File: src/rtl/uart_pkg.sv
// Shared types and constants for the UART transmitter slice.
package uart_pkg;

  typedef enum logic [2:0] {
    IDLE,
    START,
    DATA,
    PARITY,
    STOP
  } uart_state_e;

  localparam logic        START_BIT = 1'b0;
  localparam logic        STOP_BIT  = 1'b1;
  localparam int unsigned DATA_BITS = 8;

  function automatic logic calc_parity(input logic [DATA_BITS-1:0] data, input logic odd);
    return (^data) ^ odd;
  endfunction

endpackage

File: src/rtl/uart_baud_tick.sv
// Bit-time counter: strobes bit_end_o on the last clk_t cycle of each serial bit.
module uart_baud_tick #(
  parameter int unsigned CLKS_PER_BIT = 1
) (
  input  logic clk_t,
  input  logic srst,
  input  logic run_i,
  output logic bit_end_o,
  output logic bit_end_nxt_o
);

  localparam int unsigned     CntW    = $clog2(CLKS_PER_BIT + 1);
  localparam logic [CntW-1:0] CntLast = CntW'(CLKS_PER_BIT - 1);

  logic [CntW-1:0] cnt_q, cnt_d;

  assign bit_end_o = run_i && (cnt_q == CntLast);

  always_comb begin
    cnt_d = cnt_q + CntW'(1);
    if (bit_end_o || !run_i) begin
      cnt_d = '0;
    end
  end

  // Lets the FSM register outputs that must line up with the next cycle's bit_end.
  assign bit_end_nxt_o = (cnt_d == CntLast);

  always_ff @(posedge clk_t) begin
    if (srst) begin
      cnt_q <= '0;
    end else begin
      cnt_q <= cnt_d;
    end
  end

endmodule

File: src/rtl/uart_tx.sv
// 8-bit UART transmitter: start, LSB-first data, optional parity, stop; back-to-back capable.
module uart_tx
  import uart_pkg::*;
#(
  parameter int unsigned CLKS_PER_BIT = 1,
  parameter bit          PARITY_EN    = 1'b1,
  parameter bit          PARITY_ODD   = 1'b0
) (
  input  logic       clk_t,
  input  logic       srst,
  input  logic [7:0] tx_data,
  input  logic       tx_valid,
  output logic       tx_ready,
  output logic       tx,
  output logic       busy,
  output logic       done
);

  uart_state_e          state_q, state_d;
  logic [DATA_BITS-1:0] shift_q, shift_d;
  logic [2:0]           idx_q, idx_d;
  logic                 par_q, par_d;
  logic                 tx_q, tx_d;
  logic                 busy_q, busy_d;
  logic                 done_q, done_d;
  logic                 bit_end, bit_end_nxt;
  logic                 accept;

  uart_baud_tick #(
    .CLKS_PER_BIT(CLKS_PER_BIT)
  ) u_baud_tick (
    .clk_t        (clk_t),
    .srst         (srst),
    .run_i        (state_q != IDLE),
    .bit_end_o    (bit_end),
    .bit_end_nxt_o(bit_end_nxt)
  );

  // Ready in the last stop cycle so a queued byte follows with no idle gap.
  assign tx_ready = !srst && ((state_q == IDLE) || ((state_q == STOP) && bit_end));
  assign accept   = tx_valid && tx_ready;

  always_comb begin
    state_d = state_q;
    shift_d = shift_q;
    idx_d   = idx_q;
    par_d   = par_q;
    tx_d    = tx_q;
    case (state_q)
      IDLE: begin
        if (accept) begin
          state_d = START;
          shift_d = tx_data;
          par_d   = calc_parity(tx_data, PARITY_ODD);
          tx_d    = START_BIT;
        end
      end
      START: begin
        if (bit_end) begin
          state_d = DATA;
          idx_d   = '0;
          tx_d    = shift_q[0];
          shift_d = shift_q >> 1;
        end
      end
      DATA: begin
        if (bit_end) begin
          if (idx_q == 3'(DATA_BITS - 1)) begin
            if (PARITY_EN) begin
              state_d = PARITY;
              tx_d    = par_q;
            end else begin
              state_d = STOP;
              tx_d    = STOP_BIT;
            end
          end else begin
            idx_d   = idx_q + 3'd1;
            tx_d    = shift_q[0];
            shift_d = shift_q >> 1;
          end
        end
      end
      PARITY: begin
        if (bit_end) begin
          state_d = STOP;
          tx_d    = STOP_BIT;
        end
      end
      STOP: begin
        if (bit_end) begin
          if (accept) begin
            state_d = START;
            shift_d = tx_data;
            par_d   = calc_parity(tx_data, PARITY_ODD);
            tx_d    = START_BIT;
          end else begin
            state_d = IDLE;
            tx_d    = STOP_BIT;
          end
        end
      end
      default: begin
        state_d = IDLE;
        tx_d    = STOP_BIT;
      end
    endcase
    busy_d = (state_d != IDLE);
    done_d = (state_d == STOP) && bit_end_nxt;
  end

  always_ff @(posedge clk_t) begin
    if (srst) begin
      state_q <= IDLE;
      shift_q <= '0;
      idx_q   <= '0;
      par_q   <= 1'b0;
      tx_q    <= STOP_BIT;
      busy_q  <= 1'b0;
      done_q  <= 1'b0;
    end else begin
      state_q <= state_d;
      shift_q <= shift_d;
      idx_q   <= idx_d;
      par_q   <= par_d;
      tx_q    <= tx_d;
      busy_q  <= busy_d;
      done_q  <= done_d;
    end
  end

  assign tx   = tx_q;
  assign busy = busy_q;
  assign done = done_q;

endmodule

File: config.mk
export PLATFORM = asap7
export DESIGN_NAME = uart_tx
export DESIGN_NICKNAME = d
export VERILOG_FILES = /design/src/rtl/uart_pkg.sv /design/src/rtl/uart_baud_tick.sv /design/src/rtl/uart_tx.sv
export SDC_FILE = /design/constraint.sdc
export NUM_CORES = 1
export LEC_CHECK = 0
export BUFFER_PORTS_ARGS = -buffer_cell BUFx3_ASAP7_75t_R
export CAP_MARGIN = 30
export CORE_MARGIN = 0.75
export CORE_UTILIZATION = 45
export CORNER = BC
export DETAILED_ROUTE_END_ITERATION = 12
export PLACE_DENSITY = 0.66
export RECOVER_POWER = 50
export SYNTH_ARGS = -nofsm -noshare
export SYNTH_HDL_FRONTEND = slang
export SYNTH_SLANG_ARGS = --single-unit
File: constraint.sdc
# times in ps, capacitances in fF
create_clock -name clk_t -period 399 [get_ports clk_t]
set_clock_uncertainty 20 [all_clocks]
set_input_delay 59.85 -clock clk_t [delete_from_list [all_inputs] [get_ports clk_t]]
set_output_delay 59.85 -clock clk_t [all_outputs]
set_load 5 [all_outputs]
==> results of run 1 <==
per-stage QoR:
stage / setup WS, ps / instance area (sq um) / total power [W] / hold slack (ps)
after floorplan: 210 / 15.3 / 0.000142 / 13.5
after global placement: 185 / 16.8 / 0.000147 / 16.5
after detailed placement: 181 / 16.8 / 0.000148 / 15.5
after CTS: 167 / 17.1 / 0.000180 / 14.7
after global routing: 147 / 17.1 / 0.000184 / 16.5
final: 154 / 17.1 / 0.000178 / 14.5
how the worst max path moves through the flow:
| stage | endpoint | depth (start not counted) | slack [ps] |
|---|---|---|---|
| 2_1_floorplan | tx_ready | 2 | 210 |
| 3_3_place_gp | shift_q[6]$_SDFFE_PP0P_ | 4 | 185 |
| 3_5_place_dp | shift_q[3]$_SDFFE_PP0P_ | 4 | 181 |
| 4_1_cts | done | 2 | 167 |
| 5_1_grt | done | 2 | 147 |
| 6_report | done | 2 | 154 |
cell usage in the layout (no fill, tap or decap), types with 2 or more instances in the layout:
cell,Yosys,final
INVx1,16,17
DFFHQNx1,17,17
BUFx3,2,12
OA21x2,9,9
AND4x1,9,9
AO21x1,8,8
OR3x1,6,7
AOI211x1,7,7
XNOR2x2,6,6
BUFx2,2,6
NAND2x1,5,5
OA211x2,3,3
INVx2,3,2
OR4x1,2,2
AND3x1,2,2
AND2x2,2,2
OAI21x1,2,2
state kept, by name, summed over array words and instances (netlist names):
name	count
idx_q	3
tx	1
busy	1
par_q	1
state_q	3
shift_q	8
kinds of logic (layout without fill, tap and decap cells):
| kind of cell | Yosys count | in the layout |
|---|---|---|
| adder cells (fa/ha/maj) | 1 | 1 |
| XOR/XNOR | 8 | 8 |
| flip-flops | 17 | 17 |
| AO/OA/AOI/OAI | 29 | 29 |
| buffers and inverters | 27 | 37 |
| AND/OR/NAND/NOR | 35 | 35 |
layer usage:
metal,GRT usage,wire (microns)
M7,0,0
M6,0,0
M5,0.0298,10
M4,0.0170,15
M3,0.120,113
M2,0.147,98
layout make-up:
class                           instances  area [sq um]
Fill cell                             180          15.7
Multi-Input combinational cell         73          8.54
Timing Repair Buffer                   14          1.20
Clock buffer                            4         0.292
Tap cell                               42          1.22
Sequential cell                        17          4.96
Inverter                               19         0.860
critical path: cells and delay by family, from the launching register on:
family,cells,cell delay (ps)
buf+inv,2,58
flops,1,71
power by group through the flow:
stage / combinational [W] / clock, W / sequential (W)
6_report: 0.0000616 / 0.0000340 / 0.0000827
5_1_grt: 0.0000648 / 0.0000363 / 0.0000834
4_1_cts: 0.0000624 / 0.0000345 / 0.0000827
3_5_place_dp: 0.0000624 / 0 / 0.0000852
3_3_place_gp: 0.0000619 / 0 / 0.0000854
2_1_floorplan: 0.0000598 / 0 / 0.0000824
==> flow_summary.json, run 1 <==
{
  "cts_root_buffer": "BUFx2",
  "setup-tns-final_ps": 0,
  "cts.sinks": 17,
  "dpl.hpwl_microns": 182,
  "firstDrtPassIters": 2,
  "yosys.cell_types.count": 30,
  "hold_class": "reg2reg",
  "syn-instance-count": 117,
  "gp_congestion": 0.462,
  "grt_pass1_vias": 943,
  "via_per_inst": 5.88,
  "cts_setup_buffers": 0,
  "wl_per_cell_microns": 1.41,
  "reg2reg_depth": 4,
  "final_core_util": 0.521,
  "critical_path_class": "reg2out",
  "synthTopCellsByCount": "DFFHQNx1 (17), INVx1 (16), AND4x1 (9), OA21x2 (9), AO21x1 (8)",
  "p_sw_frac": 0.319,
  "die_y_microns": 7.33,
  "outcome": "finished clean",
  "startpoint_type": "flop",
  "fin_nets": 139,
  "cts_buffer_depth": 2,
  "grt_pass1_wl_microns": 410,
  "p_int_w": 0.000121,
  "numCtsBuffers": 3,
  "ys_seq_elements": 17,
  "area_growth_pct": 11.6,
  "fmax_mhz": 4080,
  "drc": 0,
  "fin_cells": 169,
  "io_buffers": 14,
  "yosysTopAreaCell": "DFFHQNx1",
  "max-slew-margin-rel": 0.716,
  "rrSetupSlack_ps": 171,
  "cts_hold_buf": 0,
  "finalHoldViolCount": 0,
  "ir_drop_mv": 5.02,
  "hold_path_depth": 1,
  "p_switching_w": 0.0000568,
  "grt.total_usage": 0.0638,
  "synth-seq-area-share": 0.324,
  "yosysTopAreaCellShare": 0.324,
  "ant_nets": 0,
  "endpoint_kind": "output port",
  "combPwrFrac": 0.345,
  "setup_viol": 0,
  "cts_tree": "built",
  "die_w_microns": 7.33,
  "p_per_area_nw_per_um2": 10400,
  "min_to": "tx$_SDFFE_PP1P_",
  "synth_comb_area_leader": "simple AND/OR/NAND/NOR gates",
  "syn-cell-area_sq_um": 15.3,
  "clkTransAtPathRegs_ps": 22,
  "drt_wl_total_microns": 238,
  "cpPeakStageDelay_ps": 71,
  "drv_cap": 0,
  "p_seq_frac": 0.464,
  "drtIter0Drc": 31,
  "slew_violations": 0,
  "start_util": 0.467,
  "r2r_start": "state_q[2]$_SDFF_PP0_",
  "synthFlopType": "DFFHQNx1",
  "rsz0062_at_grt": "false",
  "htree_levels": 1,
  "synth_xor_area_frac": 0.0848,
  "tightest_slew_ps": 91.0,
  "cp_max_fo": 14,
  "drive_gt1_frac": 0.362,
  "grt_max_degree": 15,
  "worstPathRequired_ps": 319,
  "synthAdderAreaFrac": 0.00858,
  "core_area_sq_um": 32.8,
  "cts_resized": 0,
  "die_area_sq_um": 53.7,
  "num_vias": 994,
  "ios": 15,
  "cp_cell_sequence": "INVx1, BUFx3",
  "yosys.cell_count.top_type": "DFFHQNx1",
  "dpl.cell_count": 165,
  "yosysWarnings": 1,
  "synth.avg_cell_area_sq_um": 0.131,
  "row_count": 21,
  "arrival_ps": 165,
  "synth-async-reset-ratio": 0,
  "yosys.area_share.simple": 0.242,
  "p_clk_frac": 0.191,
  "synth_compound_area_frac": 0.224,
  "grt_overflow_total": 0,
  "worst_path_max_delay_cell": "DFFHQNx1",
  "min_from": "shift_q[0]$_SDFFE_PP0P_",
  "period_share": 0.614,
  "min_period_ps": 245,
  "worstSetupStartpoint": "state_q[2]$_SDFF_PP0_",
  "worstSkewPairLatency_ps": 33,
  "diodes": 0,
  "r2r-end": "shift_q[0]$_SDFFE_PP0P_",
  "synth.net_count": 128,
  "synthTopCellsByArea": "DFFHQNx1 (32%), AOI211x1 (8.0%), XNOR2x2 (6.3%)",
  "p_leak_nw": 9.78
}
(Power assumes the default switching activity.)
==> run 2: changes to the inputs <==
==> constraint.sdc (replaced) <==
# times in ps, capacitances in fF
create_clock -name clk_t -period 240 [get_ports clk_t]
set_clock_uncertainty 20 [all_clocks]
set_input_delay 36 -clock clk_t [delete_from_list [all_inputs] [get_ports clk_t]]
set_output_delay 36 -clock clk_t [all_outputs]
set_load 5 [all_outputs]
==> run 2 against run 1 <==
Compared with the run above:
- hold slack got worse by 5.9 ps
- final cell count increased by 1.2%
- non-clock buffer count increased by 2
- sequential cell count unchanged
- first-iteration DRC count decreased by 32%
- combinational power increased by 69%
- largest cell class unchanged
==> flow_summary.json, run 2 (same netlist as run 1, synthesis figures left out) <==
{
  "outcome": "finished clean",
  "cts.sinks": 17,
  "dr_wl_m3_microns": 134,
  "finalHoldViolCount": 0,
  "rsz0062_at_grt": "false",
  "ir_drop_mv": 7.73,
  "start_util": 0.467,
  "die_y_microns": 7.33,
  "tightest_slew_ps": 94.1,
  "endpoint_kind": "flop",
  "worstPathRequired_ps": 247,
  "period_share": 0.920,
  "p_clk_frac": 0.251,
  "place_area_sq_um": 16.9,
  "fin_nets": 141,
  "startpoint_type": "flop",
  "p_leak_nw": 10.1,
  "io_buffers": 14,
  "m2Wirelength_microns": 100,
  "die_area_sq_um": 53.7,
  "clkTransAtPathRegs_ps": 24,
  "hold_class": "in2reg",
  "layout_common_cells": "INVx1 (18), DFFHQNx1 (17), BUFx3 (13), OA21x2 (9), AND4x1 (9)",
  "drc": 0,
  "arrival_ps": 228,
  "dpl.hpwl_microns": 196,
  "cts_root_buffer": "BUFx2",
  "cts_tree": "built",
  "largestRegisters": "shift_q (8), idx_q (3), state_q (3)",
  "drive_gt1_frac": 0.364,
  "num_vias": 1025,
  "via_per_inst": 5.99,
  "reg2reg_depth": 4,
  "critical_path_class": "reg2reg",
  "numCtsBuffers": 3,
  "worstSkewPairLatency_ps": 33,
  "grt_pass1_vias": 1012,
  "drtIter0Drc": 21,
  "grt_pass1_wl_microns": 429,
  "min_period_ps": 221,
  "worst_hold_slack_ps": 8.64,
  "cts_buffer_depth": 2,
  "p_per_area_nw_per_um2": 18500,
  "layout_commonest_cell": "INVx1",
  "gp_congestion": 0.460,
  "setup-tns-final_ps": 0,
  "grt_overflow_total": 0,
  "p_switching_w": 0.0000966,
  "min_to": "shift_q[1]$_SDFFE_PP0P_",
  "wl_per_cell_microns": 1.49,
  "diodes": 0,
  "drv_cap": 0,
  "setup_viol": 0,
  "r2r-end": "busy$_SDFF_PP0_",
  "cts_setup_buffers": 0,
  "grt_max_degree": 15,
  "p_int_w": 0.000225,
  "area_growth_pct": 13.6,
  "max-slew-margin-rel": 0.706,
  "r2r_start": "state_q[1]$_SDFF_PP0_",
  "combPwrFrac": 0.323,
  "row_count": 21,
  "cp_max_fo": 14,
  "drt_wl_total_microns": 254,
  "largest-register": "shift_q",
  "p_sw_frac": 0.300,
  "die_w_microns": 7.33,
  "cts_resized": 0,
  "slew_violations": 0,
  "ant_nets": 0,
  "largest_register_ffs": 8,
  "rrSetupSlack_ps": 19,
  "hold_path_depth": 3,
  "fmax_mhz": 4530,
  "ios": 15,
  "min_from": "srst",
  "p_seq_frac": 0.426,
  "grt.total_usage": 0.0663,
  "firstDrtPassIters": 2,
  "core_area_sq_um": 32.8,
  "finalInstanceArea_sq_um": 17.4,
  "htree_levels": 1,
  "wl_m4_microns": 14
}
==> run 2: worst max path at each step <==
stage	endpoint	slack (ps)	startpoint	cells past startpoint
4_1_cts	shift_q[5]$_SDFFE_PP0P_	33	state_q[1]$_SDFF_PP0_	4
5_1_grt	busy$_SDFF_PP0_	13	state_q[1]$_SDFF_PP0_	4
3_3_place_gp	busy$_SDFF_PP0_	36	state_q[1]$_SDFF_PP0_	4
6_report	busy$_SDFF_PP0_	19	state_q[1]$_SDFF_PP0_	4
2_1_floorplan	busy$_SDFF_PP0_	58	state_q[1]$_SDFF_PP0_	6
3_5_place_dp	busy$_SDFF_PP0_	34	state_q[1]$_SDFF_PP0_	4
==> run 2: repair_timing <==
| item | 4_1_cts | 5_1_grt |
|---|---|---|
| endpoints found under the hold margin | 7 | 0 |
| hold buffers | 1 | 0 |
| setup endpoints to repair | 0 | 0 |
==> run 2: metrics by stage <==
step | setup WS [ps] | power (W) | utilization | instances
2_1_floorplan | 58.3 | 0.000236 | - | 117
3_3_place_gp | 36.3 | 0.000244 | 0.517 | 166
3_5_place_dp | 34.5 | 0.000245 | 0.517 | 166
4_1_cts | 32.8 | 0.000324 | 0.533 | 171
5_1_grt | 12.7 | 0.000333 | 0.530 | 171
6_report | 19.3 | 0.000322 | 0.530 | 171
==> run 2: per-layer routing <==
layer / up-vias / part of all wire / GRT usage
M6: 0 / 0 / 0
M2: 541 / 0.39 / 0.142
M4: 12 / 0.055 / 0.0162
M3: 49 / 0.53 / 0.141
M7: - / 0 / 0
M5: 0 / 0.024 / 0.0221
M1: 423 / - / -
==> run 2: layout make-up <==
class | count | area (sq um)
Clock buffer | 4 | 0.452
Fill cell | 192 | 15.4
Inverter | 19 | 0.846
Multi-Input combinational cell | 73 | 8.54
Sequential cell | 17 | 4.96
Tap cell | 42 | 1.22
Timing Repair Buffer | 16 | 1.36
==> run 2: worst max-delay path, cell delays in order (launching register included) <==
cell,delay (ps)
DFFHQNx1,67
NAND2x2,12
OR3x1,56
OA211x2,51
INVx2,6
==> run 2: power by group through the flow <==
| stage | registers, W | logic [W] | clock network, W |
|---|---|---|---|
| 2_1_floorplan | 0.000137 | 0.0000993 | 0 |
| 3_5_place_dp | 0.000141 | 0.000104 | 0 |
| 3_3_place_gp | 0.000141 | 0.000103 | 0 |
| 4_1_cts | 0.000137 | 0.000105 | 0.0000821 |
| 5_1_grt | 0.000138 | 0.000109 | 0.0000857 |
| 6_report | 0.000137 | 0.000104 | 0.0000808 |
==> run 3: changes to the inputs <==
--- a/config.mk
+++ b/config.mk
@@ -7,11 +7,12 @@
 export LEC_CHECK = 0
 export BUFFER_PORTS_ARGS = -buffer_cell BUFx3_ASAP7_75t_R
 export CAP_MARGIN = 30
+export CORE_ASPECT_RATIO = 0.8
 export CORE_MARGIN = 0.75
 export CORE_UTILIZATION = 45
 export CORNER = BC
 export DETAILED_ROUTE_END_ITERATION = 12
-export PLACE_DENSITY = 0.66
+export PLACE_DENSITY_LB_ADDON = 0.25
 export RECOVER_POWER = 50
 export SYNTH_ARGS = -nofsm -noshare
 export SYNTH_HDL_FRONTEND = slang
==> run 3 against run 2 <==
Compared with the run above:
- sequential cell count unchanged
- count of clock-buffer cells in the layout unchanged
- global-route usage decreased by 0.40 points
- combinational power about the same
- sequential power about the same
- non-clock buffer count unchanged
- total power decreased by 7.8%
- critical path type unchanged
- first-iteration DRC count decreased by 62%
- setup slack got worse by 0.35 ps
- largest power group unchanged
- hold slack improved by 0.34 ps
- via count increased by 1.2%
- routed wire length decreased by 2.0%
==> flow_summary.json, run 3 (same netlist as run 1, synthesis figures left out) <==
{
  "outcome": "finished clean",
  "place_area_sq_um": 16.8,
  "power.total_w": 0.000296,
  "cpPeakStageDelay_ps": 66,
  "worst_path_max_delay_cell": "DFFHQNx1",
  "p_leak_nw": 9.96,
  "worstSkewPairLatency_ps": 33,
  "startpoint_type": "flop",
  "cts_tree": "built",
  "cp_max_fo": 14,
  "fmax_mhz": 4520,
  "wl_per_cell_microns": 1.49,
  "grt_pass1_wl_microns": 426,
  "io_buffers": 14,
  "cts_buffer_depth": 2,
  "crit_buf_inv": 0,
  "clkTransAtPathRegs_ps": 22,
  "num_vias": 1037,
  "cp_cell_sequence": "NAND2x2, OR3x1, OR2x2, AND4x2",
  "layout_common_cells": "INVx1 (18), DFFHQNx1 (17), BUFx3 (13), OA21x2 (9), AND4x1 (9)",
  "place_ws_ps": 31.6,
  "die_area_sq_um": 53.8,
  "diodes": 0,
  "gp_congestion": 0.485,
  "grt_max_degree": 15,
  "min_period_ps": 221,
  "ant_nets": 0,
  "largest_register_ffs": 8,
  "drive_gt1_frac": 0.364,
  "critical_path_class": "reg2reg",
  "setup-tns-final_ps": 0,
  "grt_overflow_total": 0,
  "wl_m4_microns": 21,
  "finalInstanceArea_sq_um": 17.1,
  "endpoint_kind": "flop",
  "setup_ws_ps": 19.0,
  "ir_drop_mv": 3.61,
  "largest-register": "shift_q",
  "drtIter0Drc": 8,
  "via_per_inst": 6.21,
  "drv_cap": 0,
  "period_share": 0.921,
  "rsz0062_at_grt": "false",
  "largestRegisters": "shift_q (8), idx_q (3), state_q (3)",
  "arrival_ps": 229,
  "core_area_sq_um": 33.2,
  "p_per_area_nw_per_um2": 17300,
  "ios": 15,
  "rrSetupSlack_ps": 19,
  "numCtsBuffers": 3,
  "cts.sinks": 17,
  "max-slew-margin-rel": 0.704,
  "grt_pass1_vias": 987,
  "highest_layer": "M5",
  "die_w_microns": 8.02,
  "firstDrtPassIters": 2,
  "layout_commonest_cell": "INVx1",
  "worstPathRequired_ps": 248,
  "area_growth_pct": 11.8,
  "cts_setup_buffers": 0,
  "drc": 0,
  "dpl.hpwl_microns": 187,
  "fin_nets": 141,
  "slew_violations": 0,
  "m2Wirelength_microns": 101,
  "htree_levels": 1,
  "dr_wl_m3_microns": 117,
  "tightest_slew_ps": 94.6,
  "drt_wl_total_microns": 249,
  "grt.total_usage": 0.0623,
  "cp_top_family": "simple AND/OR/NAND/NOR gates",
  "start_util": 0.460,
  "finalHoldViolCount": 0,
  "hold_class": "in2reg",
  "row_count": 19,
  "cts_root_buffer": "BUFx2",
  "die_y_microns": 6.71,
  "setup_viol": 0
}
## run 3: metal layers
layer	GRT usage	up-vias
M1	-	425
M2	0.140	552
M3	0.123	53
M4	0.0189	7
M5	0.0224	0
M6	0	0
M7	0	-
## run 3: path summary, 6_finish.rpt
path                                               from                      end  cells after the start
worst max-delay path              state_q[1]$_SDFF_PP0_  shift_q[7]$_SDFFE_PP0P_                      4
worst min register to register  shift_q[0]$_SDFFE_PP0P_          tx$_SDFFE_PP1P_                      1
worst max register to register    state_q[1]$_SDFF_PP0_  shift_q[7]$_SDFFE_PP0P_                      4
worst min-delay path                         tx_data[7]  shift_q[7]$_SDFFE_PP0P_                      3
## run 3: stage by stage
step / instances / utilization / hold slack, ps
2_1_floorplan: 117 / - / 13.5
3_5_place_dp: 162 / 0.506 / 15.0
4_1_cts: 167 / 0.517 / 9.14
5_1_grt: 167 / 0.514 / 8.31
3_3_place_gp: 162 / 0.506 / 15.5
6_report: 167 / 0.514 / 8.97
## run 3: power breakdown
part / internal, W / switching, W / leakage, nW
clock: 0.0000223 / 0.0000338 / 0.174
combinational: 0.0000543 / 0.0000492 / 7.05
sequential: 0.000126 / 0.0000111 / 2.73
## run 3: area by class of cell
class / count / area [sq um]
Multi-Input combinational cell: 73 / 8.54
Inverter: 19 / 0.846
Timing Repair Buffer: 16 / 1.36
Sequential cell: 17 / 4.96
Tap cell: 38 / 1.11
Clock buffer: 4 / 0.292
Fill cell: 189 / 16.1
## run 3: worst reg2reg max path, stage by stage, from the launching register on
cell and delay (ps):
DFFHQNx1 66, NAND2x2 23, OR3x1 51, OR2x2 31, AND4x2 25
## run 3: repair_timing
item                                   in CTS  in global routing
endpoints found under the hold margin       5                  0
resized for setup                           0                  0
hold buffers                                1                  0
